The PDK used here is ASAP7 with modified .lib files: the timing, capacitance and power values were changed, while the .lef, .gds and wire RC files are unchanged. All results below are for the modified .lib, and differ from what the original PDK gives.

$ cat config.mk
export PLATFORM = asap7
export DESIGN_NAME = stopwatch_err_display_flat
export DESIGN_NICKNAME = d
export VERILOG_FILES = /design/src/rtl/stopwatch_err_display_if.sv /design/src/rtl/stopwatch_err_display.sv /design/src/flat_wrapper.sv
export SDC_FILE = /design/constraint.sdc
export NUM_CORES = 1
export LEC_CHECK = 0
export ABC_AREA = 0
export BC_NLDM_LIB_FILES = /design/modified/asap7sc7p5t_AO_RVT_FF_nldm_211120.lib /design/modified/asap7sc7p5t_INVBUF_RVT_FF_nldm_220122.lib /design/modified/asap7sc7p5t_OA_RVT_FF_nldm_211120.lib /design/modified/asap7sc7p5t_SIMPLE_RVT_FF_nldm_211120.lib /design/modified/asap7sc7p5t_SEQ_RVT_FF_nldm_220123.lib
export BUFFER_PORTS_ARGS = -buffer_cell BUFx4_ASAP7_75t_R
export CORE_ASPECT_RATIO = 1.1
export CORE_MARGIN = 1
export CORE_UTILIZATION = 60
export CORNER = BC
export CTS_BUF_LIST = BUFx4_ASAP7_75t_R
export DETAILED_ROUTE_END_ITERATION = 6
export GPL_TIMING_DRIVEN = 1
export MAX_ROUTING_LAYER = M5
export PLACE_DENSITY = 0.83
export SYNTH_ARGS = -nofsm -noshare
export SYNTH_HDL_FRONTEND = slang
export SYNTH_SLANG_ARGS = --single-unit
$ cat constraint.sdc
# times in ps, capacitances in fF
create_clock -name clk -period 360 [get_ports clk]
set_clock_uncertainty 10 [all_clocks]
set_input_delay 54 -clock clk [delete_from_list [all_inputs] [get_ports clk]]
set_output_delay 54 -clock clk [all_outputs]
set_load 5 [all_outputs]
$ cat src/rtl/stopwatch_err_display_if.sv
// Bundle between the stopwatch display block and its neighbours.
//   err1, err2   : error detector levels (into the display block)
//   digits[15:0] : BCD MM:SS time (into the display block)
//   hex3..hex0   : active-low 7-segment patterns, bit 6 = g .. bit 0 = a
//   err_active   : high while an error flash sequence is in progress
//   state        : debug view of the flash FSM state
// The block has no handshake. Inputs are sampled on every rising clk edge,
// and outputs are registered and valid on every cycle.
// The master modport is the upstream/board side. The slave modport is the
// display block itself.
interface stopwatch_err_display_if;
    logic        err1;
    logic        err2;
    logic [15:0] digits;
    logic [6:0]  hex3;
    logic [6:0]  hex2;
    logic [6:0]  hex1;
    logic [6:0]  hex0;
    logic        err_active;
    logic [2:0]  state;

    modport master (
        output err1, err2, digits,
        input  hex3, hex2, hex1, hex0, err_active, state
    );

    modport slave (
        input  err1, err2, digits,
        output hex3, hex2, hex1, hex0, err_active, state
    );
endinterface

$ cat src/rtl/stopwatch_err_display.sv
// Stopwatch 4-digit 7-segment driver.
// Normally shows MM:SS from the BCD counter. A rising edge on err1 or err2
// replaces the time with a flashing "E1" or "E2" code. The code flashes
// ON/OFF twice, with each phase lasting BLINK_CYCLES clocks, and then the
// time display returns.
// Ports:
//   clk   : system clock, rising edge
//   reset : asynchronous active-low reset
//   bus   : slave side of stopwatch_err_display_if
//           (err1/err2/digits in; hex3..hex0, err_active and debug state out)
module stopwatch_err_display #(
    parameter int BLINK_CYCLES = 25_000_000
) (
    input  logic                    clk,
    input  logic                    reset,
    stopwatch_err_display_if.slave  bus
);
    localparam logic [2:0] NORMAL = 3'd0;
    localparam logic [2:0] ON1    = 3'd1;
    localparam logic [2:0] OFF1   = 3'd2;
    localparam logic [2:0] ON2    = 3'd3;
    localparam logic [2:0] OFF2   = 3'd4;

    localparam logic [25:0] LAST = 26'(BLINK_CYCLES - 1);

    localparam logic [6:0] SEG_E     = 7'b0000110;
    localparam logic [6:0] SEG_BLANK = 7'b1111111;

    logic        err1_q, err2_q;
    logic [15:0] digits_q;
    logic [2:0]  state, next_phase;
    logic [1:0]  code;
    logic [25:0] cnt;
    logic [6:0]  hex3_r, hex2_r, hex1_r, hex0_r;
    logic        err_active_r;
    logic        rise1, rise2;

    // Active-low g..a encoding. BCD values 10-15 display as blank.
    function automatic logic [6:0] seg(input logic [3:0] v);
        case (v)
            4'd0:    seg = 7'b1000000;
            4'd1:    seg = 7'b1111001;
            4'd2:    seg = 7'b0100100;
            4'd3:    seg = 7'b0110000;
            4'd4:    seg = 7'b0011001;
            4'd5:    seg = 7'b0010010;
            4'd6:    seg = 7'b0000010;
            4'd7:    seg = 7'b1111000;
            4'd8:    seg = 7'b0000000;
            4'd9:    seg = 7'b0010000;
            default: seg = SEG_BLANK;
        endcase
    endfunction

    // Only a 0->1 transition triggers. A held level never retriggers.
    assign rise1 = bus.err1 & ~err1_q;
    assign rise2 = bus.err2 & ~err2_q;

    always_comb begin
        next_phase = NORMAL;
        case (state)
            ON1:     next_phase = OFF1;
            OFF1:    next_phase = ON2;
            ON2:     next_phase = OFF2;
            default: next_phase = NORMAL;
        endcase
    end

    always_ff @(posedge clk or negedge reset) begin
        if (!reset) begin
            err1_q       <= 1'b0;
            err2_q       <= 1'b0;
            digits_q     <= 16'h0000;
            state        <= NORMAL;
            code         <= 2'd1;
            cnt          <= 26'd0;
            hex3_r       <= SEG_BLANK;
            hex2_r       <= SEG_BLANK;
            hex1_r       <= SEG_BLANK;
            hex0_r       <= SEG_BLANK;
            err_active_r <= 1'b0;
        end else begin
            err1_q   <= bus.err1;
            err2_q   <= bus.err2;
            // The extra stage on the time path gives a 2-edge input-to-pin latency.
            digits_q <= bus.digits;

            // rise1 beats rise2. Any rise restarts the sequence, even mid-flash.
            if (rise1) begin
                state <= ON1;
                code  <= 2'd1;
                cnt   <= 26'd0;
            end else if (rise2) begin
                state <= ON1;
                code  <= 2'd2;
                cnt   <= 26'd0;
            end else if (state == NORMAL) begin
                cnt <= 26'd0;
            end else if (cnt == LAST) begin
                state <= next_phase;
                cnt   <= 26'd0;
            end else begin
                cnt <= cnt + 26'd1;
            end

            // The outputs follow the current state, one edge behind it.
            case (state)
                NORMAL: begin
                    hex3_r <= seg(digits_q[15:12]);
                    hex2_r <= seg(digits_q[11:8]);
                    hex1_r <= seg(digits_q[7:4]);
                    hex0_r <= seg(digits_q[3:0]);
                end
                ON1, ON2: begin
                    hex3_r <= SEG_BLANK;
                    hex2_r <= SEG_BLANK;
                    hex1_r <= SEG_E;
                    hex0_r <= seg({2'b00, code});
                end
                default: begin
                    hex3_r <= SEG_BLANK;
                    hex2_r <= SEG_BLANK;
                    hex1_r <= SEG_BLANK;
                    hex0_r <= SEG_BLANK;
                end
            endcase
            err_active_r <= (state != NORMAL);
        end
    end

    assign bus.hex3       = hex3_r;
    assign bus.hex2       = hex2_r;
    assign bus.hex1       = hex1_r;
    assign bus.hex0       = hex0_r;
    assign bus.err_active = err_active_r;
    assign bus.state      = state;
endmodule
$ cat src/flat_wrapper.sv
// flat-port wrapper written by rule: the top's interface ports become plain ports
module stopwatch_err_display_flat 
#(
    parameter int BLINK_CYCLES = 25_000_000
)
  (clk, reset, bus_err1, bus_err2, bus_digits, bus_hex3, bus_hex2, bus_hex1, bus_hex0, bus_err_active, bus_state);
  stopwatch_err_display_if bus_i ();
  input  logic clk;
  input  logic reset;
  input wire logic [$bits(bus_i.err1)-1:0] bus_err1;
  input wire logic [$bits(bus_i.err2)-1:0] bus_err2;
  input wire logic [$bits(bus_i.digits)-1:0] bus_digits;
  output wire logic [$bits(bus_i.hex3)-1:0] bus_hex3;
  output wire logic [$bits(bus_i.hex2)-1:0] bus_hex2;
  output wire logic [$bits(bus_i.hex1)-1:0] bus_hex1;
  output wire logic [$bits(bus_i.hex0)-1:0] bus_hex0;
  output wire logic [$bits(bus_i.err_active)-1:0] bus_err_active;
  output wire logic [$bits(bus_i.state)-1:0] bus_state;
  assign bus_i.err1 = bus_err1;
  assign bus_i.err2 = bus_err2;
  assign bus_i.digits = bus_digits;
  assign bus_hex3 = bus_i.hex3;
  assign bus_hex2 = bus_i.hex2;
  assign bus_hex1 = bus_i.hex1;
  assign bus_hex0 = bus_i.hex0;
  assign bus_err_active = bus_i.err_active;
  assign bus_state = bus_i.state;
  stopwatch_err_display #(.BLINK_CYCLES(BLINK_CYCLES)) u_core (.clk(clk), .reset(reset), .bus(bus_i));
endmodule
$ cat asap7_excerpts/config.mk
# From asap7/config.mk (excerpt)
# A value set with ?= is a default, which the design's own settings replace.
export DONT_USE_CELLS          = *x1p*_ASAP7* *xp*_ASAP7*
export DONT_USE_CELLS          += SDF* ICG*
export IO_PLACER_H             ?= M4
export IO_PLACER_V             ?= M5
export PLACE_DENSITY ?= 0.60
export MIN_ROUTING_LAYER       ?= M2
export MIN_CLK_ROUTING_LAYER   ?= M4
export MAX_ROUTING_LAYER       ?= M7
$ cat asap7_excerpts/tech.lef
# From asap7/lef/asap7_tech_1x_201209.lef (excerpt)
LAYER M2
  TYPE ROUTING ;
  DIRECTION HORIZONTAL ;
  WIDTH 0.018 ;
  PITCH 0.045 0.036 ;
END M2
LAYER M3
  TYPE ROUTING ;
  DIRECTION VERTICAL ;
  PITCH 0.036 ;
  WIDTH 0.018 ;
END M3
LAYER M4
  TYPE ROUTING ;
  DIRECTION HORIZONTAL ;
  PITCH 0.048 ;
  WIDTH 0.024 ;
END M4
LAYER M5
  TYPE ROUTING ;
  DIRECTION VERTICAL ;
  PITCH 0.048 ;
  WIDTH 0.024 ;
END M5
LAYER M6
  TYPE ROUTING ;
  DIRECTION HORIZONTAL ;
  PITCH 0.064 ;
  WIDTH 0.032 ;
END M6
LAYER M7
  TYPE ROUTING ;
  DIRECTION VERTICAL ;
  PITCH 0.064 ;
  WIDTH 0.032 ;
  TYPE ROUTING ;
  DIRECTION VERTICAL ;
END M7
# From asap7/lef/asap7sc7p5t_28_R_1x_220121a.lef (excerpt)
SITE asap7sc7p5t
  CLASS CORE ;
  SIZE 0.054 BY 0.270 ;
END asap7sc7p5t
$ cat asap7_excerpts/setRC.tcl
# From asap7/setRC.tcl (excerpt)
# Resistance in kohm and capacitance in fF, per um of wire. Final timing uses extracted values instead.
set_layer_rc -layer M2 -resistance 4.62311E-02 -capacitance 1.84542E-01
set_layer_rc -layer M3 -resistance 3.63251E-02 -capacitance 1.53955E-01
set_layer_rc -layer M4 -resistance 2.03083E-02 -capacitance 1.89434E-01
set_layer_rc -layer M5 -resistance 1.93005E-02 -capacitance 1.71593E-01
set_layer_rc -layer M6 -resistance 1.18619E-02 -capacitance 1.76146E-01
set_layer_rc -layer M7 -resistance 1.25311E-02 -capacitance 1.47030E-01
set_wire_rc -signal -resistance 3.23151E-02 -capacitance 1.73323E-01
set_wire_rc -clock -resistance 5.13971E-02 -capacitance 1.44549E-01
$ cat asap7_excerpts/modified/cells.lib
/* Modified .lib (not the original ASAP7 values) */
/* Excerpt of the modified library that the flow read. Cells: for some kinds of gate, the type with
   the most instances after synthesis (run 1). Some cells of the worst setup path after synthesis
   (run 1) are included. Some of that path's arcs have their delay table, with only the index points
   near the path's slews and loads. The other tables are samples, cut to their first index points.
   Units and nominal conditions, the same in each file, are given once. Other cells, attributes and
   tables are omitted. */
/* /design/modified/asap7sc7p5t_AO_RVT_FF_nldm_211120.lib (modified) */
library (asap7sc7p5t_AO_RVT_FF_nldm_211120) {
  delay_model : table_lookup;
  capacitive_load_unit (1,ff);
  leakage_power_unit : "1pW";
  time_unit : "1ps";
  voltage_unit : "1V";
  nom_voltage : 0.77;
  lu_table_template (delay_template_7x7_x1) {
    variable_1 : input_net_transition;
    variable_2 : total_output_net_capacitance;
  }
  power_lut_template (power_template_7x7_x1) {
    variable_1 : input_transition_time;
    variable_2 : total_output_net_capacitance;
  }
  cell (AO21x1_ASAP7_75t_R) {
    area : 0.08748;
    leakage_power () {
      value : 94.3174;
    }
    pin (Y) {
      direction : output;
      function : "(A1 * A2) + (B)";
      max_capacitance : 46.08;
      timing () {
        related_pin : "A1";
        timing_sense : positive_unate;
        timing_type : combinational;
        cell_rise (delay_template_7x7_x1) {
          index_1 ("5, 10, 20");
          index_2 ("0.72, 1.44");
          values ( \
            "14.1513, 16.7619", \
            "15.159, 17.7738", \
            "16.8273, 19.49" \
          );
        }
      }
      internal_power () {
        related_pin : "B";
        when : "(!A1 * !A2)";
        rise_power (power_template_7x7_x1) {
          index_1 ("5, 10, 20");
          index_2 ("0.72, 1.44");
          values ( \
            "0.161932, 0.16955", \
            "0.154157, 0.160425", \
            "0.149604, 0.155286" \
          );
        }
      }
    }
    pin (A1) {
      direction : input;
      capacitance : 0.508407;
      rise_capacitance : 0.508407;
      fall_capacitance : 0.50151;
    }
    pin (A2) {
      direction : input;
      capacitance : 0.520022;
      rise_capacitance : 0.520022;
      fall_capacitance : 0.519881;
    }
    pin (B) {
      direction : input;
      capacitance : 0.52026;
      rise_capacitance : 0.513991;
      fall_capacitance : 0.52026;
    }
  }
}
/* /design/modified/asap7sc7p5t_INVBUF_RVT_FF_nldm_220122.lib (modified) */
library (asap7sc7p5t_INVBUF_RVT_FF_nldm_211120) {
  lu_table_template (delay_template_7x7_x1) {
    variable_1 : input_net_transition;
    variable_2 : total_output_net_capacitance;
  }
  cell (BUFx2_ASAP7_75t_R) {
    area : 0.0729;
    leakage_power () {
      value : 92.1973;
    }
    pin (Y) {
      direction : output;
      function : "A";
      max_capacitance : 92.16;
    }
    pin (A) {
      direction : input;
      capacitance : 0.55396;
      rise_capacitance : 0.55396;
      fall_capacitance : 0.553638;
    }
  }
  cell (BUFx3_ASAP7_75t_R) {
    area : 0.08748;
    pin (Y) {
      direction : output;
      function : "A";
      max_capacitance : 92.16;
      timing () {
        related_pin : "A";
        timing_sense : positive_unate;
        timing_type : combinational;
        cell_fall (delay_template_7x7_x1) {
          index_1 ("5, 10, 20");
          index_2 ("2.88, 5.76, 11.52");
          values ( \
            "15.5778, 18.6474, 24.0688", \
            "17.4029, 20.4648, 25.8883", \
            "20.8839, 23.9515, 29.3895" \
          );
        }
      }
    }
    pin (A) {
      direction : input;
      capacitance : 0.665772;
      rise_capacitance : 0.665631;
      fall_capacitance : 0.665772;
    }
  }
  cell (INVx1_ASAP7_75t_R) {
    area : 0.04374;
    leakage_power () {
      value : 45.0104;
    }
    pin (Y) {
      direction : output;
      function : "!A";
      max_capacitance : 46.08;
      timing () {
        related_pin : "A";
        timing_sense : negative_unate;
        timing_type : combinational;
        cell_rise (delay_template_7x7_x1) {
          index_1 ("5, 10, 20");
          index_2 ("0.72, 1.44, 2.88");
          values ( \
            "5.81731, 8.02926, 12.3606", \
            "7.47277, 9.91282, 14.2247", \
            "9.81556, 13.0567, 18.164" \
          );
        }
      }
    }
    pin (A) {
      direction : input;
      capacitance : 0.471764;
      rise_capacitance : 0.471738;
      fall_capacitance : 0.471764;
    }
  }
}
/* /design/modified/asap7sc7p5t_OA_RVT_FF_nldm_211120.lib (modified) */
library (asap7sc7p5t_OA_RVT_FF_nldm_211120) {
  lu_table_template (delay_template_7x7_x1) {
    variable_1 : input_net_transition;
    variable_2 : total_output_net_capacitance;
  }
  cell (OA21x2_ASAP7_75t_R) {
    area : 0.10206;
    leakage_power () {
      value : 89.9787;
    }
    pin (Y) {
      direction : output;
      function : "(A1 * B) + (A2 * B)";
      max_capacitance : 92.16;
      timing () {
        related_pin : "A1";
        timing_sense : positive_unate;
        timing_type : combinational;
        cell_rise (delay_template_7x7_x1) {
          index_1 ("5, 10");
          index_2 ("1.44, 2.88, 5.76");
          values ( \
            "19.7251, 22.9166, 28.3834", \
            "21.5682, 24.7605, 30.223" \
          );
        }
      }
    }
    pin (A1) {
      direction : input;
      capacitance : 0.544154;
      rise_capacitance : 0.536906;
      fall_capacitance : 0.544154;
    }
    pin (A2) {
      direction : input;
      capacitance : 0.570671;
      rise_capacitance : 0.570671;
      fall_capacitance : 0.57061;
    }
    pin (B) {
      direction : input;
      capacitance : 0.559962;
      rise_capacitance : 0.559962;
      fall_capacitance : 0.553742;
    }
  }
}
/* /design/modified/asap7sc7p5t_SIMPLE_RVT_FF_nldm_211120.lib (modified) */
library (asap7sc7p5t_SIMPLE_RVT_FF_nldm_250407) {
  lu_table_template (delay_template_7x7) {
    variable_1 : input_net_transition;
    variable_2 : total_output_net_capacitance;
  }
  power_lut_template (power_template_7x7) {
    variable_1 : input_transition_time;
    variable_2 : total_output_net_capacitance;
  }
  cell (AND2x4_ASAP7_75t_R) {
    area : 0.1458;
    pin (Y) {
      direction : output;
      function : "(A * B)";
      max_capacitance : 184.32;
      timing () {
        related_pin : "A";
        timing_sense : positive_unate;
        timing_type : combinational;
        cell_fall (delay_template_7x7) {
          index_1 ("10, 20");
          index_2 ("2.88, 5.76, 11.52");
          values ( \
            "23.7959, 27.121, 32.8113", \
            "28.7178, 32.0402, 37.7363" \
          );
        }
      }
    }
    pin (A) {
      direction : input;
      capacitance : 1.06059;
      rise_capacitance : 1.06059;
      fall_capacitance : 1.03934;
    }
    pin (B) {
      direction : input;
      capacitance : 1.02206;
      rise_capacitance : 1.02025;
      fall_capacitance : 1.02206;
    }
  }
  cell (AND3x1_ASAP7_75t_R) {
    area : 0.08748;
    cell_leakage_power : 58.6789;
    leakage_power () {
      value : 58.6789;
    }
    pin (Y) {
      direction : output;
      function : "(A * B * C)";
      max_capacitance : 46.08;
    }
    pin (A) {
      direction : input;
      capacitance : 0.614123;
      rise_capacitance : 0.613277;
      fall_capacitance : 0.614123;
    }
    pin (B) {
      direction : input;
      capacitance : 0.5757;
      rise_capacitance : 0.5757;
      fall_capacitance : 0.565199;
    }
    pin (C) {
      direction : input;
      capacitance : 0.606692;
      rise_capacitance : 0.606692;
      fall_capacitance : 0.595469;
    }
  }
  cell (AND3x2_ASAP7_75t_R) {
    area : 0.10206;
    pin (Y) {
      direction : output;
      function : "(A * B * C)";
      max_capacitance : 92.16;
      timing () {
        related_pin : "B";
        timing_sense : positive_unate;
        timing_type : combinational;
        cell_fall (delay_template_7x7) {
          index_1 ("10, 20, 40");
          index_2 ("2.88, 5.76, 11.52");
          values ( \
            "24.3843, 29.886, 40.1188", \
            "29.0169, 34.5425, 44.7958", \
            "35.7582, 41.4146, 51.7844" \
          );
        }
      }
    }
    pin (A) {
      direction : input;
      capacitance : 0.614878;
      rise_capacitance : 0.614069;
      fall_capacitance : 0.614878;
    }
    pin (B) {
      direction : input;
      capacitance : 0.575595;
      rise_capacitance : 0.575595;
      fall_capacitance : 0.565269;
    }
    pin (C) {
      direction : input;
      capacitance : 0.606787;
      rise_capacitance : 0.606787;
      fall_capacitance : 0.595655;
    }
  }
  cell (NAND2x1_ASAP7_75t_R) {
    area : 0.08748;
    cell_leakage_power : 109.534;
    leakage_power () {
      value : 109.534;
    }
    pin (Y) {
      direction : output;
      function : "(!A) + (!B)";
      max_capacitance : 46.08;
      timing () {
        related_pin : "A";
        timing_sense : negative_unate;
        timing_type : combinational;
        cell_rise (delay_template_7x7) {
          index_1 ("5, 10, 20");
          index_2 ("0.72, 1.44");
          values ( \
            "9.30593, 11.7086", \
            "11.2728, 13.6898", \
            "14.7532, 17.6291" \
          );
        }
      }
      internal_power () {
        related_pin : "B";
        rise_power (power_template_7x7) {
          index_1 ("5, 10, 20");
          index_2 ("0.72, 1.44, 2.88");
          values ( \
            "0.3341, 0.365279, 0.393807", \
            "0.304719, 0.33177, 0.363234", \
            "0.294332, 0.310515, 0.332225" \
          );
        }
      }
    }
    pin (A) {
      direction : input;
      capacitance : 0.949502;
      rise_capacitance : 0.949502;
      fall_capacitance : 0.919873;
    }
    pin (B) {
      direction : input;
      capacitance : 0.950884;
      rise_capacitance : 0.949467;
      fall_capacitance : 0.950884;
    }
  }
  cell (NOR2x1_ASAP7_75t_R) {
    area : 0.08748;
    cell_leakage_power : 61.9284;
    leakage_power () {
      value : 61.9284;
    }
    pin (Y) {
      direction : output;
      function : "(!A * !B)";
      max_capacitance : 46.08;
      timing () {
        related_pin : "A";
        timing_sense : negative_unate;
        timing_type : combinational;
        cell_rise (delay_template_7x7) {
          index_1 ("5, 10, 20");
          index_2 ("0.72, 1.44");
          values ( \
            "7.2763, 9.30214", \
            "8.58328, 10.6738", \
            "10.2671, 12.7595" \
          );
        }
      }
    }
    pin (A) {
      direction : input;
      capacitance : 0.958707;
      rise_capacitance : 0.92642;
      fall_capacitance : 0.958707;
    }
    pin (B) {
      direction : input;
      capacitance : 0.971687;
      rise_capacitance : 0.971687;
      fall_capacitance : 0.969962;
    }
  }
  cell (OR3x1_ASAP7_75t_R) {
    area : 0.08748;
    cell_leakage_power : 75.719;
    leakage_power () {
      value : 75.719;
    }
    pin (Y) {
      direction : output;
      function : "(A) + (B) + (C)";
      max_capacitance : 46.08;
    }
    pin (A) {
      direction : input;
      capacitance : 0.444513;
      rise_capacitance : 0.444513;
      fall_capacitance : 0.443678;
    }
    pin (B) {
      direction : input;
      capacitance : 0.416967;
      rise_capacitance : 0.408993;
      fall_capacitance : 0.416967;
    }
    pin (C) {
      direction : input;
      capacitance : 0.439462;
      rise_capacitance : 0.430551;
      fall_capacitance : 0.439462;
    }
  }
  cell (OR4x1_ASAP7_75t_R) {
    area : 0.10206;
    pin (Y) {
      direction : output;
      function : "(A) + (B) + (C) + (D)";
      max_capacitance : 46.08;
      timing () {
        related_pin : "A";
        timing_sense : positive_unate;
        timing_type : combinational;
        cell_fall (delay_template_7x7) {
          index_1 ("5, 10, 20");
          index_2 ("2.88, 5.76");
          values ( \
            "27.2341, 34.5994", \
            "28.2037, 35.5686", \
            "30.7016, 38.0725" \
          );
        }
      }
    }
    pin (A) {
      direction : input;
      capacitance : 0.446712;
      rise_capacitance : 0.446712;
      fall_capacitance : 0.445658;
    }
    pin (B) {
      direction : input;
      capacitance : 0.417279;
      rise_capacitance : 0.409458;
      fall_capacitance : 0.417279;
    }
    pin (C) {
      direction : input;
      capacitance : 0.416387;
      rise_capacitance : 0.407773;
      fall_capacitance : 0.416387;
    }
    pin (D) {
      direction : input;
      capacitance : 0.428701;
      rise_capacitance : 0.419336;
      fall_capacitance : 0.428701;
    }
  }
  cell (OR5x1_ASAP7_75t_R) {
    area : 0.11664;
    pin (Y) {
      direction : output;
      function : "(A) + (B) + (C) + (D) + (E)";
      max_capacitance : 46.08;
      timing () {
        related_pin : "E";
        timing_sense : positive_unate;
        timing_type : combinational;
        cell_fall (delay_template_7x7) {
          index_1 ("10, 20, 40");
          index_2 ("0.72, 1.44");
          values ( \
            "30.0798, 33.0253", \
            "31.4324, 34.3802", \
            "33.6437, 36.6053" \
          );
        }
      }
    }
    pin (A) {
      direction : input;
      capacitance : 0.385791;
      rise_capacitance : 0.385791;
      fall_capacitance : 0.384496;
    }
    pin (B) {
      direction : input;
      capacitance : 0.355285;
      rise_capacitance : 0.347537;
      fall_capacitance : 0.355285;
    }
    pin (C) {
      direction : input;
      capacitance : 0.353922;
      rise_capacitance : 0.345798;
      fall_capacitance : 0.353922;
    }
    pin (D) {
      direction : input;
      capacitance : 0.354198;
      rise_capacitance : 0.345443;
      fall_capacitance : 0.354198;
    }
    pin (E) {
      direction : input;
      capacitance : 0.381921;
      rise_capacitance : 0.372609;
      fall_capacitance : 0.381921;
    }
  }
  cell (TIEHIx1_ASAP7_75t_R) {
    area : 0.04374;
    cell_leakage_power : 0.890791;
    leakage_power () {
      value : 0.890791;
    }
    pin (H) {
      direction : output;
      function : "1";
    }
  }
  cell (XOR2x2_ASAP7_75t_R) {
    area : 0.16038;
    cell_leakage_power : 222.385;
    leakage_power () {
      value : 222.385;
    }
    pin (Y) {
      direction : output;
      function : "(A * !B) + (!A * B)";
      max_capacitance : 92.16;
      timing () {
        related_pin : "A";
        timing_sense : non_unate;
        timing_type : combinational;
        cell_rise (delay_template_7x7) {
          index_1 ("5, 10, 20");
          index_2 ("1.44, 2.88, 5.76");
          values ( \
            "35.9105, 39.9295, 46.771", \
            "38.1916, 42.217, 49.0572", \
            "42.1587, 46.1875, 53.0319" \
          );
        }
      }
    }
    pin (A) {
      direction : input;
      capacitance : 0.926118;
      rise_capacitance : 0.854409;
      fall_capacitance : 0.926118;
    }
    pin (B) {
      direction : input;
      capacitance : 1.00602;
      rise_capacitance : 1.00602;
      fall_capacitance : 0.999936;
    }
  }
}
/* /design/modified/asap7sc7p5t_SEQ_RVT_FF_nldm_220123.lib (modified) */
library (asap7sc7p5t_SEQ_RVT_FF_nldm_220123) {
  lu_table_template (delay_template_7x7) {
    variable_1 : input_net_transition;
    variable_2 : total_output_net_capacitance;
  }
  power_lut_template (passive_power_template_7x1) {
    variable_1 : input_transition_time;
  }
  cell (DFFASRHQNx1_ASAP7_75t_R) {
    area : 0.37908;
    leakage_power () {
      value : 284.1;
    }
    pin (QN) {
      direction : output;
      function : "IQN";
      max_capacitance : 46.08;
      timing () {
        related_pin : "CLK";
        timing_sense : non_unate;
        timing_type : rising_edge;
        cell_fall (delay_template_7x7) {
          index_1 ("5, 10");
          index_2 ("2.88, 5.76, 11.52");
          values ( \
            "58.9133, 71.0513, 90.6264", \
            "60.8511, 72.9854, 92.5597" \
          );
        }
      }
    }
    pin (CLK) {
      direction : input;
      capacitance : 0.483026;
      rise_capacitance : 0.483026;
      fall_capacitance : 0.48284;
      internal_power () {
        when : "(!D * !RESETN * !SETN * !QN)";
        rise_power (passive_power_template_7x1) {
          index_1 ("5, 10, 20");
          values ( \
            "0.431505, 0.425261, 0.419214" \
          );
        }
      }
    }
    pin (D) {
      direction : input;
      capacitance : 0.598492;
      rise_capacitance : 0.598492;
      fall_capacitance : 0.595691;
    }
    pin (RESETN) {
      direction : input;
      capacitance : 0.770793;
      rise_capacitance : 0.770793;
      fall_capacitance : 0.768291;
    }
    pin (SETN) {
      direction : input;
      capacitance : 1.11788;
      rise_capacitance : 1.11563;
      fall_capacitance : 1.11788;
    }
    ff (IQN,IQNN) {
      clear : "!SETN";
      clocked_on : "CLK";
      next_state : "!D";
      preset : "!RESETN";
    }
  }
}
# results with the modified .lib
Word level (Yosys, flattened, before mapping)

Memory sizes are Yosys's and may differ from the RTL's.
Cells that the tools add are included.

$add $sub $neg: 1
Bitwise operators: 4
Muxes and demuxes: 16
Eq/ne operators: 8
Reductions and logical operators: 7

Operators by type and width:

| cell                                                                    | count |
|---|---|
| 26-bit two-way mux                                                      | 4 |
| 7-bit case mux with 2 select lines                                      | 2 |
| 7-bit case mux with 4 select lines                                      | 1 |
| 26-bit by 1-bit adder with 26-bit output, second input constant         | 1 |
| 26-bit by 25-bit equality test with 1-bit output, second input constant | 1 |
| 7-bit two-way mux                                                       | 2 |
| 3-bit two-way mux                                                       | 4 |
| 3-bit case mux with 3 select lines                                      | 1 |
| 3-bit by 2-bit equality test with 1-bit output, second input constant   | 2 |
| 3-bit nonzero test                                                      | 2 |
| 2-bit equality test, second input constant                              | 2 |
| 2-bit two-way mux                                                       | 2 |
| 3-bit by 1-bit equality test with 1-bit output, second input constant   | 1 |
| 3-bit zero test                                                         | 1 |
| 3-bit by 1-bit != test with 1-bit output, second input constant         | 1 |
| 1-bit AND                                                               | 2 |
| 2-bit by 1-bit equality test with 1-bit output, second input constant   | 1 |
| 2-bit zero test                                                         | 1 |
| 1-bit inverter                                                          | 2 |
| 2-bit AND reduction                                                     | 1 |
| 2-bit nonzero test                                                      | 1 |
| 2-bit OR reduction                                                      | 1 |

Register bits: 78
Bits of input ports: 20
Word-level logic and storage cells: 51
Memories kept: 4
Bits in read-only memories: 448
Output and inout port bits: 32

Memory list:

| name             | depth | bits a word | rd ports | clocked after memory_dff | wr ports | line                        | text |
|---|---|---|---|---|---|---|---|
| (name not given) | 16    | 7           | 1        | 0                        | 0        | stopwatch_err_display.sv:40 | `case (v)` |
| (name not given) | 16    | 7           | 1        | 0                        | 0        | stopwatch_err_display.sv:40 |  |
| (name not given) | 16    | 7           | 1        | 0                        | 0        | stopwatch_err_display.sv:40 |  |
| (name not given) | 16    | 7           | 1        | 0                        | 0        | stopwatch_err_display.sv:40 |  |

Logic depth before layout (Yosys ltp)

Gate-level depths: netlist (run 1).

Word-level depth: 6
Depth in mapped cells: 7
Mapped depth without buffers: 5

Worst setup path after synthesis (run 1)

No wires, ideal clock.

Path type: flip-flop to flip-flop
From: reg u_core.cnt[0]
To: reg u_core.cnt[10]
Data arrival time: 255.5 ps
Setup slack: 87.8 ps
Setup time: 6.8 ps
Clock period less this slack: 272.2 ps
Buffers on the path: 2
Data required time: 343.2 ps
Cell stages (with the launch flop): 8
Cells stage by stage: DFFASRHQNx1 OR5x1 BUFx3 OR5x1 OR4x1 AND3x2 BUFx3 AND2x4

Word-level cells in the longest chain between the ends: 5
Elaborated cells on any way between the ends: 6
Classes of those cells: add/sub (1); eq/ne (1); mux (4)

Ends and longest elaborated chain:

| element                                                                                                             | line                                                      | text |
|---|---|---|
| start, declared                                                                                                     | stopwatch_err_display.sv:33                               | `logic [25:0] cnt;` |
| start signal, assigned                                                                                              | stopwatch_err_display.sv:103                              | `cnt <= cnt + 26'd1;` |
| 26-bit by 1-bit adder with 26-bit output / 26-bit by 25-bit equality test with 1-bit output (equally long branches) | stopwatch_err_display.sv:103, stopwatch_err_display.sv:99 |  |
| 26-bit two-way mux (*)                                                                                              | stopwatch_err_display.sv:99                               | `end else if (cnt == LAST) begin` |
| 26-bit two-way mux (*)                                                                                              | stopwatch_err_display.sv:97                               | `end else if (state == NORMAL) begin` |
| 26-bit two-way mux (*)                                                                                              | stopwatch_err_display.sv:93                               | `end else if (rise2) begin` |
| 26-bit two-way mux (*)                                                                                              | stopwatch_err_display.sv:89                               | `if (rise1) begin` |

Every way passes the cells marked *; elsewhere a longest branch is shown, timed or not.
A chain may end at the register's enable or synchronous reset.

Final worst setup path (run 1)

From: reg u_core.cnt[0]
To: reg u_core.cnt[17]

The elaborated chain is that of the path after synthesis.

The excerpt's cells in the synthesized netlist (run 1)

Instances and area:

| library cell     | count | area of all instances (um^2) |
|---|---|---|
| DFFASRHQNx1      | 78    | 29.568 |
| INVx1            | 56    | 2.449 |
| NAND2x1          | 30    | 2.624 |
| AO21x1           | 29    | 2.537 |
| AND3x1           | 23    | 2.012 |
| OR3x1            | 18    | 1.575 |
| OA21x2           | 17    | 1.735 |
| OR4x1            | 12    | 1.225 |
| BUFx2            | 12    | 0.875 |
| XOR2x2           | 5     | 0.802 |
| NOR2x1           | 5     | 0.437 |
| AND3x2           | 4     | 0.408 |
| AND2x4           | 3     | 0.437 |
| OR5x1            | 3     | 0.350 |
| BUFx3            | 3     | 0.262 |
| TIEHIx1          | 1     | 0.044 |
| other types (15) | 57    | 6.488 |
| total            | 356   | 53.829 |

Cell delays on the worst setup path before layout (run 1)

No wires, ideal clock.

Path type: flip-flop to flip-flop
Launch clock arrival: 0.0 ps

Arc by arc:

| library cell | timing arc | transitions  | input transition (ps) | fanout | load capacitance (fF) | arc delay (ps) | arrival at the output (ps) |
|---|---|---|---|---|---|---|---|
| DFFASRHQNx1  | CLK -> QN  | rise -> fall | 0.0                   | 5      | 3.38                  | 59.1           | 59.1 |
| OR5x1        | E -> Y     | fall -> fall | 36.8                  | 1      | 0.67                  | 33.1           | 92.2 |
| BUFx3        | A -> Y     | fall -> fall | 10.5                  | 9      | 4.38                  | 19.2           | 111.3 |
| OR5x1        | E -> Y     | fall -> fall | 12.0                  | 3      | 1.31                  | 32.7           | 144.1 |
| OR4x1        | A -> Y     | fall -> fall | 13.9                  | 5      | 3.72                  | 31.3           | 175.4 |
| AND3x2       | B -> Y     | fall -> fall | 22.9                  | 6      | 3.23                  | 30.7           | 206.1 |
| BUFx3        | A -> Y     | fall -> fall | 17.0                  | 10     | 7.42                  | 24.5           | 230.6 |
| AND2x4       | A -> Y     | fall -> fall | 17.6                  | 1      | 0.60                  | 24.9           | 255.5 |

Data arrival time: 255.5 ps
Data required time: 343.2 ps
Setup slack: 87.8 ps

# results with the modified .lib
==> results.yml, run 1 <==
cells_and_area:
  final_cell_mix: "DFFASRHQNx1 (78), TIEHIx1 (78), BUFx4 (60)"
  drive_gt1_frac: 0.289
  instances_no_fill: 577
  nets: 520
  antenna_cells: 0
  final_core_util: 0.760
  synthToLayoutAreaGrowth_pct: 23.1
  nFillCells: 428
setup_path:
  crit_type: "reg2reg"
  cp.arrival_ps: 362
  worstSetupEndpointType: "flop"
  startpoint_type: "flop"
  cp.required_ps: 397
  crit_fanout: 24
drt:
  wl_um: 885
  drc: 0
  routed.top_layer: "M5"
  drt-pass1-iter-count: 5
  dr_wl_m4_um: 91
  first_iter_violations: 149
  m2_length_um: 288
  vias_per_cell: 6.24
  wl_m3_um: 469
  vias: 3600
  antenna_left: 0
  routedWlPerCell_um: 1.53
yosys:
  ys_seq_elements: 78
  synth_compound_area_frac: 0.152
  syn-cell-area_um2: 53.8
  yosysUniqueCellTypes: 31
  synth_comb_area_leader: "simple AND/OR/NAND/NOR gates"
  yosys.area.top_type_share: 0.549
  synthCells: 356
  synth_xor_area_frac: 0.0209
  yosys.area_share.simple: 0.210
  synth_fa_ha_area_frac: 0
  yosys.area.top_type: "DFFASRHQNx1"
  ys_seq_area_frac: 0.549
  synth_warnings: 1
  yosys-top-cells-area: "DFFASRHQNx1 (55%), NAND2x1 (4.9%), AO21x1 (4.7%)"
  syn_avg_cell_area_um2: 0.151
sta:
  tns_ps: 0
  setup_viol: 0
  max_slew_margin: 0.495
  min_period_over_period: 0.905
  drv_slew: 0
  fin_crit_ps: 326
  max_freq_ghz: 3.07
  hold_viol: 0
  rsz0062_at_grt: "false"
  hold_ws_ps: 4.82
  max_slew.worst_pin.slew_ps: 162
pwr:
  p_total_uw: 564
  netSwitchingPower_uw: 155
  p_int_uw: 409
  peakVddDrop_v: 0.00248
  power_frac_seq: 0.572
  swShare: 0.274
  p_leak_nw: 39.5
  power_per_cell_area_nw_per_um2: 8510
  p_clk_frac: 0.297
  power_frac_comb: 0.131
die:
  die_x_um: 11.0
  initial_core_util: 0.618
  core_area_um2: 87.1
  die_h_um: 11.9
  core.rowCount: 36
  dieArea_um2: 132
  io-pin-count: 52
place:
  place_congestion: 0.612
  placed_cells: 543
  hpwl_um: 642
  io_buffers: 51
clock_network:
  cts_buffers: 9
  htree_num_levels: 3
  cts_tree: "built"
  postCtsSetupBuffers: 0
  cts_hold_buf: 18
  clockBufferDepth: 2
  clock_latency_ps: 52
  cts_root_buf: "BUFx4"
  path_clk_slew_ps: 21
  clock_sinks: 78
  post_cts_resized: 0
global_routing:
  grt-ovfl-total: 0
  grt.total_usage: 0.115
  grt_pass1_vias: 3453
  grt_max_degree: 79
  grt_first_pass_wirelength_um: 1510
run_status:
  status: "complete, no violations"
hold_path:
  worst_hold_path_type: "in2reg"
run:
  cap_viol_max_count: 0
==> flip-flops by register name, summed over array words and instances, names as in the netlist <==
register,flops
u_core.err2_q,1
u_core.bus.hex2,7
u_core.err1_q,1
u_core.cnt,26
u_core.bus.state,3
u_core.digits_q,16
u_core.code,2
u_core.bus.hex0,7
u_core.bus.hex3,7
u_core.bus.err_active,1
u_core.bus.hex1,7
==> final cells by class <==
class                      count  area [um2]  share of cell area
timing repair buffer          71        6.69               0.101
sequential                    78        29.6               0.446
tie                           78        3.41              0.0515
clock buffer                   9       0.919              0.0139
inverter                      56        2.45              0.0370
multi-input combinational    206        20.6               0.311
tap                           72        2.10              0.0317
clock inverter                 7       0.467             0.00704
==> layer usage <==
metal	vias to the layer above	GRT usage
M1	1390	-
M2	1955	0.173
M3	211	0.194
M4	44	0.0313
M5	0	0.0353
M6	0	-
M7	-	-
==> stage by stage <==
step	instance area, um2	worst slack [ps]
finish	66.2	34.1
global route	66.2	28.4
CTS	66.2	37.4
detailed placement	63.5	40.1
global placement	63.5	43.4
floorplan	57.2	87.8
==> Yosys cell counts, drive strengths merged <==
library cell  number
DFFASRHQN         78
INV               56
NAND2             30
AO21              29
AND3              27
OR3               18
OA21              17
BUF               15
AND2              13
OR4               12
OR2               11
OAI21             10
OA211              6
NOR2               5
XOR2               5
AOI21              4
AO221              3
OR5                3
AO22               2
AOI22              2
OA22               2
XNOR2              2
AND4               1
AO33               1
NAND3              1
NOR3               1
OAI22              1
TIEHI              1
==> power groups by stage <==
stage / sequential [mW] / clock [mW] / combinational (mW)
finish: 0.323 / 0.168 / 0.0737
detailed placement: 0.332 / 0 / 0.0693
CTS: 0.323 / 0.170 / 0.0733
global route: 0.323 / 0.179 / 0.0774
floorplan: 0.328 / 0 / 0.0515
global placement: 0.331 / 0 / 0.0685
==> worst max-delay path, stage by stage, from the launching register on <==
cell and delay [ps]:
DFFASRHQNx1 67, OR5x1 49, OR5x1 37, OR4x1 33
AND3x2 58, OA211x2 62
==> cells by family (layout without fill, tap and decap cells) <==
family,after synthesis,after routing
and+or+nand+nor,122,122
DFF,78,78
AOI/OAI and AO/OA,77,77
buffers and inverters,71,143
xor gates and xnor gates,7,7
other,1,78
==> worst paths after layout <==
| path | slack (ps) | to | cells after the start | from |
|---|---|---|---|---|
| worst min-delay path | 5 | u_core.digits_q[4]$_DFF_PN0_ | 2 | bus_digits[4] |
| max in group asynchronous | 245 | u_core.bus.hex3[1]$_DFF_PN1_ | 1 | reset |
| worst max register to register | 34 | u_core.cnt[17]$_DFF_PN0_ | 5 | u_core.cnt[0]$_DFF_PN0_ |
| min in group asynchronous | 16 | u_core.digits_q[1]$_DFF_PN0_ | 1 | reset |
| worst max-delay path | 34 | u_core.cnt[17]$_DFF_PN0_ | 5 | u_core.cnt[0]$_DFF_PN0_ |
| worst min register to register | 44 | u_core.code[1]$_DFFE_PN0P_ | 1 | u_core.err1_q$_DFF_PN0_ |
Power figures use the tool's default switching activity.
==> run 2, diff against run 1 <==
Settings changed: HOLD_SLACK_MARGIN set to 12.0.
# results with the modified .lib
==> run 2 against run 1 <==
Against the previous run:
- clock-buffer cell count stayed put
- final cell count is 3.1% higher
- sequential share of layout area is 0.87 points lower
- critical path depth stayed put
- first-iteration DRC count stayed put
- die area stayed put
- highest routed layer unchanged
- utilization is 1.5 points higher
==> results.yml, run 2 (same netlist as run 1, synthesis figures left out) <==
pwr:
  netSwitchingPower_uw: 156
  swShare: 0.274
  power_per_cell_area_nw_per_um2: 8400
  p_leak_nw: 40.4
  peakVddDrop_v: 0.00250
  power_frac_comb: 0.137
  p_int_uw: 412
  p_clk_frac: 0.294
  power_frac_seq: 0.568
setup_path:
  crit_type: "reg2reg"
  max_stage_delay_ps: 67
  critPathBufInv: 0
  cp_top_family: "simple AND/OR/NAND/NOR gates"
  slowest_stage: "DFFASRHQNx1"
  startpoint_type: "flop"
  rrSetupSlack_ps: 36
  crit_fanout: 24
  cp.required_ps: 397
  cp.arrival_ps: 361
  worstSetupEndpointType: "flop"
  worstPathCellList: "OR5x1 -> OR5x1 -> OR4x1 -> AND3x2 -> OA211x2"
  r2r-end: "u_core.cnt[20]$_DFF_PN0_"
  cp_common_cell: "OR5x1"
  timing.rr.start: "u_core.cnt[0]$_DFF_PN0_"
  cp.depth: 5
  ff2ff_path_depth: 5
sta:
  rsz0062_at_grt: "false"
  max_freq_ghz: 3.08
  tns_ps: 0
  fin_crit_ps: 324
  hold_viol: 0
  setup_viol: 0
  max_slew.worst_pin.slew_ps: 175
  drv_slew: 0
  min_period_over_period: 0.901
  max_slew_margin: 0.453
clock_network:
  clockBufferDepth: 2
  post_cts_resized: 0
  clock_sinks: 78
  path_clk_slew_ps: 20
  cts_root_buf: "BUFx4"
  cts_tree: "built"
  clock_latency_ps: 52
  cts_buffers: 9
  htree_num_levels: 3
die:
  dieArea_um2: 132
  io-pin-count: 52
  die_x_um: 11.0
  core.rowCount: 36
  die_h_um: 11.9
  initial_core_util: 0.618
  core_area_um2: 87.1
global_routing:
  grt_first_pass_wirelength_um: 1570
  grt_pass1_vias: 3497
  grt.total_usage: 0.120
  grt-ovfl-total: 0
  grt_max_degree: 79
place:
  hpwl_um: 642
  place_congestion: 0.612
  io_buffers: 51
  post_dp_cell_area_um2: 63.5
hold_path:
  worst_hold_path_type: "in2async"
cells_and_area:
  multi_input_area_um2: 20.6
  nets: 538
  final_cell_mix: "DFFASRHQNx1 (78), TIEHIx1 (78), BUFx4 (60)"
  largest_reg_flops: 26
  seq_area_um2: 29.6
  nFillCells: 417
  largest_register: "u_core.cnt"
  antenna_cells: 0
  synthToLayoutAreaGrowth_pct: 25.5
  drive_gt1_frac: 0.314
  stdcell_area_um2: 67.5
  top_regs: "u_core.cnt (26), u_core.digits_q (16)"
drt:
  first_iter_violations: 149
  m2_length_um: 289
  antenna_left: 0
  vias: 3712
  vias_per_cell: 6.24
  wl_m3_um: 500
  dr_wl_m4_um: 103
  routedWlPerCell_um: 1.56
  wl_um: 927
  drc: 0
  drt-pass1-iter-count: 4
run_status:
  status: "complete, no violations"
run:
  cap_viol_max_count: 0
==> run 2: how the worst max path moves through the flow <==
stage / slack [ps] / start / endpoint
CTS: 37 / u_core.cnt[0]$_DFF_PN0_ / u_core.cnt[17]$_DFF_PN0_
global placement: 43 / u_core.cnt[0]$_DFF_PN0_ / u_core.cnt[20]$_DFF_PN0_
global route: 29 / u_core.cnt[0]$_DFF_PN0_ / u_core.cnt[20]$_DFF_PN0_
finish: 36 / u_core.cnt[0]$_DFF_PN0_ / u_core.cnt[20]$_DFF_PN0_
detailed placement: 40 / u_core.cnt[0]$_DFF_PN0_ / u_core.cnt[17]$_DFF_PN0_
floorplan: 88 / u_core.cnt[0]$_DFF_PN0_ / u_core.cnt[10]$_DFF_PN0_
==> run 2: cell type report <==
type	count	area share
timing repair buffer	89	0.118
clock inverter	7	0.00691
inverter	56	0.0363
sequential	78	0.438
tie	78	0.0505
multi-input combinational	206	0.305
tap	72	0.0311
clock buffer	9	0.0136
==> run 2: metal layers <==
metal / part of all wire / track usage
M2: 0.31 / 0.183
M3: 0.54 / 0.203
M4: 0.11 / 0.0316
M5: 0.037 / 0.0340
M6: 0 / -
M7: 0 / -
==> run 2: timing repair <==
action                    4_1_cts  5_1_grt
hold buffers                   36        0
setup buffers                   0        0
hold endpoints to repair       19        0
==> run 2: through the flow <==
step           utilization  hold WS (ps)  setup WS, ps  power [mW]  cells
6_report             0.775          11.4          35.6       0.568    595
5_1_grt              0.775          12.2          28.6       0.584    595
4_1_cts              0.775          14.9          37.4       0.569    595
3_5_place_dp         0.729          43.3          40.1       0.401    543
3_3_place_gp         0.729          42.8          43.4       0.400    543
2_1_floorplan            -          11.5          87.8       0.379    433
==> run 2: power groups by stage <==
stage               sequential (mW)  combinational (mW)  clock, mW
floorplan                     0.328              0.0515          0
global placement              0.331              0.0685          0
detailed placement            0.332              0.0693          0
CTS                           0.323              0.0770      0.170
global route                  0.323              0.0817      0.179
finish                        0.323              0.0779      0.167
